**src/rtl/fifo_ring_param.sv**
```systemverilog
// Parametrised single-clock circular FIFO with optional overwrite-on-full,
// programmable almost-full/almost-empty thresholds, occupancy count and flush.
module fifo_ring_param #(
  parameter int DATA      = 8,
  parameter int ADDR      = 4,
  parameter int AF_LEVEL  = (1 << ADDR) - 2,
  parameter int AE_LEVEL  = 2,
  parameter int OVERWRITE = 0
) (
  input  logic            clk,
  input  logic            rst,
  input  logic            flush,
  input  logic [DATA-1:0] write_data,
  input  logic            write_req,
  input  logic            read_req,
  output logic [DATA-1:0] read_data,
  output logic            read_data_valid,
  output logic [ADDR:0]   fifo_count,
  output logic            fifo_empty,
  output logic            fifo_full,
  output logic            fifo_almost_full,
  output logic            fifo_almost_empty,
  output logic            fifo_of,
  output logic            fifo_uf
);

  localparam int            DEPTH      = 1 << ADDR;
  localparam logic [ADDR:0] LP_DEPTH   = DEPTH[ADDR:0];
  localparam logic [ADDR:0] LP_AF      = AF_LEVEL[ADDR:0];
  localparam logic [ADDR:0] LP_AE      = AE_LEVEL[ADDR:0];
  localparam logic [ADDR:0] LP_CNT_ONE = {{ADDR{1'b0}}, 1'b1};
  localparam logic [ADDR-1:0] LP_PTR_ONE = {{(ADDR-1){1'b0}}, 1'b1};
  localparam logic          LP_OVW     = (OVERWRITE != 0);

  logic [DATA-1:0] r_mem [DEPTH];
  logic [ADDR-1:0] r_wr_ptr;
  logic [ADDR-1:0] r_rd_ptr;
  logic [ADDR:0]   r_count;
  logic [DATA-1:0] r_rd_data;
  logic            r_rd_vld;
  logic            r_of;
  logic            r_uf;

  logic w_empty;
  logic w_full;
  logic w_rd_acc;
  logic w_wr_acc;
  logic w_ovw_wr;
  logic w_push;
  logic w_rd_adv;

  assign w_empty  = (r_count == '0);
  assign w_full   = (r_count == LP_DEPTH);
  assign w_rd_acc = read_req & ~w_empty;
  // A read in the same cycle frees a slot, so a full FIFO can still accept.
  assign w_wr_acc = write_req & (~w_full | w_rd_acc);
  // Overwrite on full: the write lands on the oldest slot and both pointers move.
  assign w_ovw_wr = LP_OVW & write_req & w_full & ~read_req;
  assign w_push   = w_wr_acc | w_ovw_wr;
  assign w_rd_adv = w_rd_acc | w_ovw_wr;

  always_ff @(posedge clk) begin
    if (w_push && !rst && !flush) begin
      r_mem[r_wr_ptr] <= write_data;
    end
  end

  always_ff @(posedge clk) begin
    if (rst) begin
      r_wr_ptr  <= '0;
      r_rd_ptr  <= '0;
      r_count   <= '0;
      r_rd_data <= '0;
      r_rd_vld  <= 1'b0;
      r_of      <= 1'b0;
      r_uf      <= 1'b0;
    end else if (flush) begin
      r_wr_ptr  <= '0;
      r_rd_ptr  <= '0;
      r_count   <= '0;
      r_rd_vld  <= 1'b0;
      r_of      <= 1'b0;
      r_uf      <= 1'b0;
    end else begin
      if (w_push) begin
        r_wr_ptr <= r_wr_ptr + LP_PTR_ONE;
      end
      if (w_rd_adv) begin
        r_rd_ptr <= r_rd_ptr + LP_PTR_ONE;
      end
      if (w_rd_acc) begin
        r_rd_data <= r_mem[r_rd_ptr];
      end
      if (w_wr_acc && !w_rd_acc) begin
        r_count <= r_count + LP_CNT_ONE;
      end else if (w_rd_acc && !w_wr_acc) begin
        r_count <= r_count - LP_CNT_ONE;
      end
      r_rd_vld <= w_rd_acc;
      r_of     <= write_req & w_full & ~read_req;
      r_uf     <= read_req & w_empty;
    end
  end

  assign read_data         = r_rd_data;
  assign read_data_valid   = r_rd_vld;
  assign fifo_count        = r_count;
  assign fifo_empty        = w_empty;
  assign fifo_full         = w_full;
  assign fifo_almost_full  = (r_count >= LP_AF);
  assign fifo_almost_empty = (r_count <= LP_AE);
  assign fifo_of           = r_of;
  assign fifo_uf           = r_uf;

endmodule

```
**config.mk**
```make
export PLATFORM = asap7
export DESIGN_NAME = fifo_ring_param
export DESIGN_NICKNAME = d
export VERILOG_FILES = /design/src/rtl/fifo_ring_param.sv
export SDC_FILE = /design/constraint.sdc
export NUM_CORES = 1
export LEC_CHECK = 0
export BUFFER_PORTS_ARGS = -buffer_cell BUFx2_ASAP7_75t_R
export CORE_UTILIZATION = 30
export CORNER = TC
export DETAILED_ROUTE_END_ITERATION = 7
export HOLD_SLACK_MARGIN = 6.0
export PLACE_DENSITY = 0.54
export SLEW_MARGIN = 25
export SYNTH_ARGS = -nofsm -noshare
export SYNTH_HDL_FRONTEND = slang
export SYNTH_SLANG_ARGS = --single-unit
```
**constraint.sdc**
```tcl
# times in ps, capacitances in fF
create_clock -name clk -period 1060 [get_ports clk]
set_input_delay 0 -clock clk [delete_from_list [all_inputs] [get_ports clk]]
set_output_delay 0 -clock clk [all_outputs]
set_load 0.5 [all_outputs]
```
==> flow_summary_export.csv, run 1 <==
group,metric,value,unit
placement,dp_hpwl,1.37,mm
layout,nNetsFinal,852,
timing,rsz0062_at_grt,"no",
layout,final_common_cell,"DFFHQNx1",
placement,io_buffers,32,
grt,track_usage,6.01,%
yosys,syn-cell-area,107,sq um
layout,mostFrequentLayoutCells,"DFFHQNx1 (151), AO21x1 (107), NOR2x1 (95)",
grt,overflow,0,
timing,setup_viol,0,
layout,design_area,116,sq um
layout,fin_util,33.2,%
yosys,synth_compound_area_share,23.8,%
floorplanning,initial_utilization,30.5,%
layout,ff_latch_area,44.4,sq um
critical_path,worstSetupStartpointType,"register",
timing,fin_tns_setup,0,ps
detailed_routing,ant_nets,0,
grt,grt_first_pass_wirelength,3.26,mm
yosys,syn-num-nets,810,
timing,post-route-period-util,37.8,%
floorplanning,io_pins,33,
clock_network,ctsLongestPathBuffers,2,
yosys,ys_seq_elements,152,
grt,grt_pass1_vias,6011,
clock_network,cts.clk_slew.worst_paths,17,ps
yosys,synth_xor_area_share,1.22,%
yosys,yosysWarningCount,1,
clock_network,cts-root-buf,"BUFx4",
critical_path,cp_slowest_cell,"DFFHQNx3",
critical_path,endpoint_kind,"register",
timing,max-slew-margin-rel,44.2,%
yosys,synth_fa_ha_area_share,0.314,%
layout,area_growth,8.79,%
yosys,synth_flop_cell,"DFFHQNx1",
clock_network,insertion_delay,86,ps
floorplanning,core_area,350,sq um
layout,num_antenna_cells,0,
layout,layoutNonFillerInstCount,989,
grt,grt_max_degree,61,
placement,place_congestion,0.548,
status,status,"finished, final reports clean",
detailed_routing,dr.pass1.iters,4,
detailed_routing,viasPerCell,6.89,
yosys,ys_seq_area_share,41.5,%
yosys,yosys.area_share.simple,23.1,%
detailed_routing,wirelength,2.13,mm
layout,multi_input_area,51.7,sq um
clock_network,htree_levels,4,
yosys,async_flop_share,0,%
yosys,synth_cell_types,34,
layout,drive_above_1_share,33.3,%
detailed_routing,drc,0,
clock_network,cts_tree,"done",
yosys,synthCells,796,
hold_path,holdCritPathClass,"primary input to register",
critical_path,critPathArrivalTime,478,ps
run,drv_cap,0,
detailed_routing,drt-initial-drc-count,216,
critical_path,cp_data_required_time,1137,ps
floorplanning,rows,69,
pwr,p_leak,111,nW
timing,worstMarginPinSlew,179,ps
critical_path,reg2regPathDepth,6,
layout,fillers,1619,
detailed_routing,vias,6812,
critical_path,path_max_fanout,60,
timing,fin_crit,400,ps
clock_network,postCtsSetupBuffers,0,
placement,place_area,105,sq um
placement,dp.cells,903,
floorplanning,dieArea,435,sq um
yosys,synth_comb_area_leader,"compound AO/OA/AOI/OAI gates",
detailed_routing,wl_per_cell,2.15,microns
timing,hold_viol_final,0,
timing,max_freq,2500,MHz
floorplanning,dieWidth,20.9,microns
hold_path,hold_depth,6,
timing,finalMaxSlewViolations,0,
critical_path,cp_slowest_stage_delay,114,ps
critical_path,critical_path.most_common_cell,"OA211x2",
pwr,finalPower,0.426,mW
floorplanning,die_h,20.9,microns
critical_path,path_cells,"BUFx3 -> NAND2x1 -> OA211x2 -> OR3x1 -> AO221x1 -> OA211x2",
pwr,p_per_area,3670,nW/um^2
timing,skew,5.91,ps
critical_path,crit_type,"register to register",
yosys,avgSynthCellArea,0.134,sq um
pwr,max-vdd-ir-drop,0.00108,V
clock_network,cts_buffers,17,
clock_network,clock_sink_count,152,
-- cell families (layout without fill, tap and decap cells) --
family,Yosys count,after routing
AND/OR/NAND/NOR,272,272
AO/OA/AOI/OAI,238,238
flip-flops,152,152
buffers and inverters,124,179
XOR/XNOR,8,8
adder cells (fa/ha/maj),2,2
-- timing repair --
item	in CTS	in global routing
hold buffers	52	0
resized for setup	0	0
endpoints found under the hold margin	152	0
-- worst paths after layout --
kind / from / endpoint / slack (ps)
worst max-delay path: r_rd_ptr[0]$_SDFFE_PP0P_ / read_data[5]$_SDFFE_PP0P_ / 660
worst max register to register: r_rd_ptr[0]$_SDFFE_PP0P_ / read_data[5]$_SDFFE_PP0P_ / 660
worst min register to register: r_mem[15][1]$_DFFE_PP_ / r_mem[15][1]$_DFFE_PP_ / 66
worst min-delay path: flush / r_rd_ptr[2]$_SDFFE_PP0P_ / 11
-- cell usage after synthesis, types with 2 or more instances --
| cell type | count | area, sq um |
|---|---|---|
| BUFx12f | 8 | 2.10 |
| AND2x4 | 2 | 0.292 |
| OAI21x1 | 3 | 0.350 |
| AO21x2 | 16 | 1.63 |
| OA211x2 | 40 | 4.67 |
| AO221x1 | 8 | 1.17 |
| OR3x1 | 22 | 1.92 |
| AO21x1 | 107 | 9.36 |
| BUFx3 | 10 | 0.875 |
| NAND2x1 | 73 | 6.39 |
| INVx1 | 60 | 2.62 |
| NOR2x1 | 95 | 8.31 |
| AOI221x1 | 16 | 3.27 |
| OR5x1 | 4 | 0.467 |
| BUFx6f | 24 | 3.50 |
| OA21x2 | 46 | 4.69 |
| OA22x2 | 2 | 0.292 |
| OR4x1 | 2 | 0.204 |
| BUFx2 | 21 | 1.53 |
| DFFHQNx1 | 152 | 44.3 |
| AND2x2 | 43 | 3.76 |
| AND3x1 | 24 | 2.10 |
| XNOR2x2 | 7 | 1.12 |
-- worst max-delay path, delay by kind of cell, from the launching register on --
| family | cells | cell delay (ps) |
|---|---|---|
| DFF | 1 | 114 |
| buffers and inverters | 1 | 94 |
| AOI/OAI and AO/OA | 3 | 110 |
| and+or+nand+nor | 2 | 51 |
-- cell type report --
class / instances / area share, %
clock buffers: 23 / 4.76
repair buffers: 87 / 5.60
inverters: 60 / 2.26
multi-input cells: 520 / 44.5
flip-flops and latches: 152 / 38.2
clock inverters: 9 / 1.23
well taps: 138 / 3.46
-- registers in the layout, summed over array words and instances, names as in the netlist --
| name | count |
|---|---|
| fifo_count | 5 |
| fifo_of | 1 |
| fifo_uf | 1 |
| r_mem | 128 |
| r_rd_ptr | 4 |
| r_wr_ptr | 4 |
| read_data | 8 |
| read_data_valid | 1 |
-- where the power goes --
group          leakage [nW]  switching [mW]  internal (mW)  total, mW
clock                  9.80          0.0761          0.117      0.193
sequential             32.9         0.00663          0.183      0.189
combinational          68.6          0.0190         0.0246     0.0436
-- per-stage QoR --
step | hold slack [ps] | setup slack (ps)
floorplan | -2.59 | 701
global placement | 25.6 | 664
detailed placement | 25.9 | 660
CTS | 8.53 | 653
global route | 8.51 | 645
finish | 11.4 | 660
-- layer usage --
layer  track usage [%]  routed length [microns]  vias to the layer above
M7                   0                        0                        -
M6                   0                        0                        0
M5                1.24                       31                        0
M4                1.74                       97                       28
M3                11.4                      999                      184
M2                14.9                      999                     3846
M1                   -                        -                     2754
No activity file was read; power rests on OpenSTA's default activity.
==> inputs of run 2 (changes only) <==
--- a/config.mk
+++ b/config.mk
@@ -10,7 +10,7 @@
 export CORNER = TC
 export DETAILED_ROUTE_END_ITERATION = 7
 export HOLD_SLACK_MARGIN = 6.0
-export PLACE_DENSITY = 0.54
+export PLACE_DENSITY = 0.55
 export SLEW_MARGIN = 25
 export SYNTH_ARGS = -nofsm -noshare
 export SYNTH_HDL_FRONTEND = slang
==> constraint.sdc (replaced) <==
# times in ps, capacitances in fF
create_clock -name clk -period 363 [get_ports clk]
set_input_delay 0 -clock clk [delete_from_list [all_inputs] [get_ports clk]]
set_output_delay 0 -clock clk [all_outputs]
set_load 0.5 [all_outputs]
==> flow_summary_export.csv, run 2 (synthesized netlist as in run 1, its figures left out) <==
group,metric,value,unit
pwr,switchingPower,0.308,mW
pwr,netSwitchingFraction,26.8,%
floorplanning,io_pins,33,
detailed_routing,vias,6772,
layout,mostFrequentLayoutCells,"DFFHQNx1 (151), AO21x1 (107), NOR2x1 (95)",
pwr,p_per_area,9720,nW/um^2
clock_network,cts_tree,"done",
clock_network,postCtsSetupBuffers,0,
critical_path,cp_data_required_time,434,ps
grt,track_usage,5.79,%
layout,area_growth,10.7,%
detailed_routing,wirelength,2.02,mm
pwr,comb_power_share,11.4,%
grt,overflow,0,
timing,setup_viol,0,
critical_path,crit_type,"register to register",
grt,grt_first_pass_wirelength,3.21,mm
critical_path,critical_path.most_common_cell,"NOR2x1",
pwr,max-vdd-ir-drop,0.00393,V
placement,place_area,108,sq um
critical_path,rr_startpoint,"fifo_count[4]$_SDFFE_PP0P_",
critical_path,cp_slowest_cell,"DFFHQNx1",
detailed_routing,drc,0,
floorplanning,dieArea,435,sq um
placement,io_buffers,32,
floorplanning,dieWidth,20.9,microns
detailed_routing,dr.pass1.iters,4,
status,status,"finished, final reports clean",
pwr,power.internal,0.842,mW
hold_path,min-delay-start,"write_req",
grt,grt_max_degree,40,
floorplanning,initial_utilization,30.5,%
pwr,p_seq_share,47.8,%
timing,post-route-period-util,90.1,%
clock_network,cts-root-buf,"BUFx4",
grt,grt_pass1_vias,6179,
timing,skew,6.15,ps
hold_path,holdCritPathClass,"primary input to register",
layout,nNetsFinal,878,
run,drv_cap,0,
critical_path,crit_start,"fifo_count[4]$_SDFFE_PP0P_",
clock_network,cts_buffers,17,
critical_path,worstSetupStartpointType,"register",
placement,dp_hpwl,1.33,mm
detailed_routing,wl_per_cell,1.99,microns
timing,timing.final.ws_setup,35.8,ps
pwr,finalPower,1.15,mW
layout,top_register,"r_mem",
layout,final_common_cell,"DFFHQNx1",
clock_network,ctsLongestPathBuffers,2,
layout,ff_latch_area,44.4,sq um
critical_path,path_max_fanout,5,
clock_network,htree_levels,4,
timing,hold_viol_final,0,
clock_network,ctsResizeCount,0,
floorplanning,die_h,20.9,microns
layout,fillers,1593,
floorplanning,rows,69,
layout,largest_reg_flops,128,
timing,max-slew-margin-rel,60.1,%
floorplanning,core_area,350,sq um
pwr,p_leak,114,nW
pwr,p_clk_share,40.8,%
layout,drive_above_1_share,35.2,%
critical_path,path_cells,"NOR2x1 -> AO21x1 -> NOR2x1 -> MAJx2 -> FAx1 -> OAI21x1 -> OA22x2 -> XNOR2x2 -> AND2x2",
clock_network,insertion_delay,86,ps
detailed_routing,ant_nets,0,
timing,worstMarginPinSlew,128,ps
clock_network,cts.clk_slew.worst_paths,17,ps
layout,design_area,118,sq um
timing,max_freq,3060,MHz
clock_network,clock_sink_count,152,
timing,fin_tns_setup,0,ps
timing,rsz0062_at_grt,"no",
placement,place_congestion,0.536,
layout,multi_input_area,51.7,sq um
critical_path,cp_slowest_stage_delay,71,ps
critical_path,endpoint_kind,"register",
detailed_routing,viasPerCell,6.67,
layout,num_antenna_cells,0,
timing,finalMaxSlewViolations,0,
timing,fin_crit,327,ps
timing,whs,11.5,ps
critical_path,critPathArrivalTime,398,ps
detailed_routing,drt-initial-drc-count,159,
placement,preCtsSetupSlack,33.7,ps
run 2: cell types whose count changed in the layout (fill, tap and decap cells not counted):
cell          previous run  this run
BUFx10                  18        17
BUFx24                   4         0
BUFx3                    1        27
BUFx4f                   0         1
CKINVDCx5p33             1         2
CKINVDCx6p67             1         5
INVx6                    5         4
run 2: cell type report:
cell class	count	share of cell area [%]
Timing Repair Buffer	113	7.43
Clock buffer	19	3.12
Tap cell	138	3.40
Sequential cell	152	37.5
Clock inverter	13	2.57
Multi-Input combinational cell	520	43.7
Inverter	60	2.22
run 2: critical path: cells and delay by family, from the launching register on:
family	cells	cell delay, ps
compound gates	3	76
xor+xnor	1	28
fa+ha+maj	2	65
flops	1	71
simple gates	3	73
run 2: power by group through the flow:
stage | registers, mW | logic [mW] | clock network (mW)
finish | 0.550 | 0.131 | 0.469
global route | 0.550 | 0.139 | 0.490
CTS | 0.550 | 0.132 | 0.475
detailed placement | 0.567 | 0.124 | 0
global placement | 0.567 | 0.124 | 0
floorplan | 0.565 | 0.105 | 0
run 2: per-stage QoR:
step / cells / utilization, %
2_1_floorplan: 796 / -
3_3_place_gp: 931 / 30.8
3_5_place_dp: 931 / 30.8
4_1_cts: 1015 / 33.8
5_1_grt: 1015 / 33.8
6_report: 1015 / 33.8
run 2: timing repair:
| action | 4_1_cts | 5_1_grt |
|---|---|---|
| hold buffers | 52 | 0 |
| hold endpoints to repair | 152 | 0 |
| setup endpoints to repair | 0 | 0 |
run 2: final timing paths:
path | end | slack (ps) | depth (start not counted)
max | fifo_count[3]$_SDFFE_PP0P_ | 36 | 9
min | fifo_of$_SDFF_PP0_ | 12 | 6
max reg2reg | fifo_count[3]$_SDFFE_PP0P_ | 36 | 9
min reg2reg | r_mem[7][7]$_DFFE_PP_ | 66 | 2
run 2: routing by layer:
| layer | GRT usage, % | part of all wire [%] | routed length (microns) | up-vias |
|---|---|---|---|---|
| M1 | - | - | - | 2805 |
| M4 | 1.61 | 4.7 | 96 | 24 |
| M6 | 0 | 0 | 0 | 0 |
| M7 | 0 | 0 | 0 | - |
| M2 | 14.3 | 47 | 945 | 3748 |
| M5 | 1.02 | 1.1 | 23 | 0 |
| M3 | 11.2 | 47 | 956 | 195 |
==> inputs of run 3 (changes only) <==
--- a/config.mk
+++ b/config.mk
@@ -6,11 +6,13 @@
 export NUM_CORES = 1
 export LEC_CHECK = 0
 export BUFFER_PORTS_ARGS = -buffer_cell BUFx2_ASAP7_75t_R
+export CELL_PAD_IN_SITES_DETAIL_PLACEMENT = 0
+export CELL_PAD_IN_SITES_GLOBAL_PLACEMENT = 1
 export CORE_UTILIZATION = 30
 export CORNER = TC
 export DETAILED_ROUTE_END_ITERATION = 7
 export HOLD_SLACK_MARGIN = 6.0
-export PLACE_DENSITY = 0.55
+export PLACE_DENSITY = 0.65
 export SLEW_MARGIN = 25
 export SYNTH_ARGS = -nofsm -noshare
 export SYNTH_HDL_FRONTEND = slang
==> flow_summary_export.csv, run 3 (synthesized netlist as in run 1, its figures left out) <==
group,metric,value,unit
status,status,"finished, final reports clean",
timing,setup_viol,0,
critical_path,endpoint_kind,"register",
layout,fin_util,33.7,%
grt,grt_max_degree,42,
pwr,p_leak,116,nW
floorplanning,io_pins,33,
layout,top_register,"r_mem",
layout,layoutNonFillerInstCount,1011,
detailed_routing,top_layer,"M5",
detailed_routing,ant_nets,0,
floorplanning,dieWidth,20.9,microns
layout,nNetsFinal,875,
clock_network,clock_sink_count,152,
timing,fin_tns_setup,0,ps
placement,place_congestion,0.542,
detailed_routing,drt-initial-drc-count,168,
layout,ff_latch_area,44.4,sq um
clock_network,cts.clk_slew.worst_paths,16,ps
critical_path,cp_data_required_time,437,ps
layout,largest_reg_flops,128,
detailed_routing,drc,0,
detailed_routing,wirelength,2.12,mm
timing,finalMaxSlewViolations,0,
detailed_routing,m4_length,103,microns
timing,post-route-period-util,92.9,%
placement,io_buffers,32,
clock_network,insertion_delay,85,ps
grt,grt_pass1_vias,6229,
detailed_routing,wl_per_cell,2.10,microns
timing,hold_viol_final,0,
detailed_routing,dr.pass1.iters,4,
timing,skew,5.73,ps
detailed_routing,vias,6822,
placement,place_area,107,sq um
clock_network,cts_tree,"done",
run,drv_cap,0,
floorplanning,core_area,350,sq um
timing,fin_crit,337,ps
grt,track_usage,6.02,%
layout,final_common_cell,"DFFHQNx1",
floorplanning,rows,69,
critical_path,critPathArrivalTime,412,ps
layout,num_antenna_cells,0,
layout,drive_above_1_share,34.9,%
clock_network,ctsLongestPathBuffers,2,
detailed_routing,wl_m3,982,microns
layout,design_area,118,sq um
hold_path,holdCritPathClass,"primary input to register",
floorplanning,die_h,20.9,microns
floorplanning,initial_utilization,30.5,%
clock_network,ctsResizeCount,0,
pwr,max-vdd-ir-drop,0.00340,V
clock_network,cts-root-buf,"BUFx4",
layout,fillers,1637,
clock_network,postCtsSetupBuffers,0,
timing,max_freq,2960,MHz
critical_path,path_max_fanout,7,
clock_network,htree_levels,4,
layout,area_growth,10.5,%
timing,rsz0062_at_grt,"no",
timing,max-slew-margin-rel,70.9,%
grt,grt_first_pass_wirelength,3.29,mm
pwr,finalPower,1.21,mW
placement,dp_hpwl,1.38,mm
layout,multi_input_area,51.7,sq um
timing,worstMarginPinSlew,93.2,ps
pwr,p_per_area,10300,nW/um^2
detailed_routing,wl_m2,1.01,mm
detailed_routing,viasPerCell,6.75,
layout,mostFrequentLayoutCells,"DFFHQNx1 (151), AO21x1 (107), NOR2x1 (95)",
critical_path,crit_type,"register to register",
placement,dp.cells,928,
grt,overflow,0,
floorplanning,dieArea,435,sq um
clock_network,cts_buffers,17,
critical_path,worstSetupStartpointType,"register",
==> run 3: cell types whose count changed in the layout (fill, tap and decap cells not counted), sizes merged <==
| cell | previous run | this run |
|---|---|---|
| CKINVDC | 7 | 3 |
| INV | 66 | 65 |
| BUF | 132 | 133 |
==> run 3: power breakdown <==
group          internal [mW]  switching (mW)
logic                 0.0717          0.0583
registers              0.533          0.0171
clock network          0.322           0.211
==> run 3: per-layer routing <==
layer | vias to the layer above | global-route usage, %
M1 | 2798 | -
M2 | 3787 | 15.2
M3 | 211 | 11.4
M4 | 26 | 1.60
M5 | 0 | 1.21
M6 | 0 | 0
M7 | - | 0
==> run 3: stage by stage <==
stage / hold slack [ps] / setup WS [ps]
final: 13.7 / 25.7
after global routing: 10.7 / 15.9
after CTS: 9.41 / 26.4
after detailed placement: 25.5 / 22.1
after global placement: 25.9 / 24.3
after floorplan: -2.59 / 4.15
==> run 3: layout make-up <==
type / instances / share of cell area, %
Timing Repair Buffer: 110 / 7.27
Clock inverter: 8 / 1.19
Multi-Input combinational cell: 520 / 43.8
Tap cell: 138 / 3.41
Clock buffer: 23 / 4.50
Inverter: 60 / 2.22
Sequential cell: 152 / 37.6
==> run 3: repair_timing <==
action / CTS / global route
hold buffers: 52 / 0
hold endpoints to repair: 152 / 0
endpoints found under the setup margin: 0 / 0
==> run 3: final timing paths <==
| check | from | end | slack, ps | depth (start not counted) |
|---|---|---|---|---|
| max | fifo_count[1]$_SDFFE_PP0P_ | fifo_count[3]$_SDFFE_PP0P_ | 26 | 9 |
| min | write_req | fifo_of$_SDFF_PP0_ | 14 | 6 |
| max reg2reg | fifo_count[1]$_SDFFE_PP0P_ | fifo_count[3]$_SDFFE_PP0P_ | 26 | 9 |
| min reg2reg | r_mem[11][1]$_DFFE_PP_ | r_mem[11][1]$_DFFE_PP_ | 66 | 2 |
==> run 3: critical path, stage by stage, from the launching register on <==
cell and delay [ps]:
DFFHQNx1 71, AND5x2 48, NOR2x1 22, NOR2x1 26
MAJx2 35, FAx1 32, OAI21x1 18, OA22x2 29
XNOR2x2 28, AND2x2 19
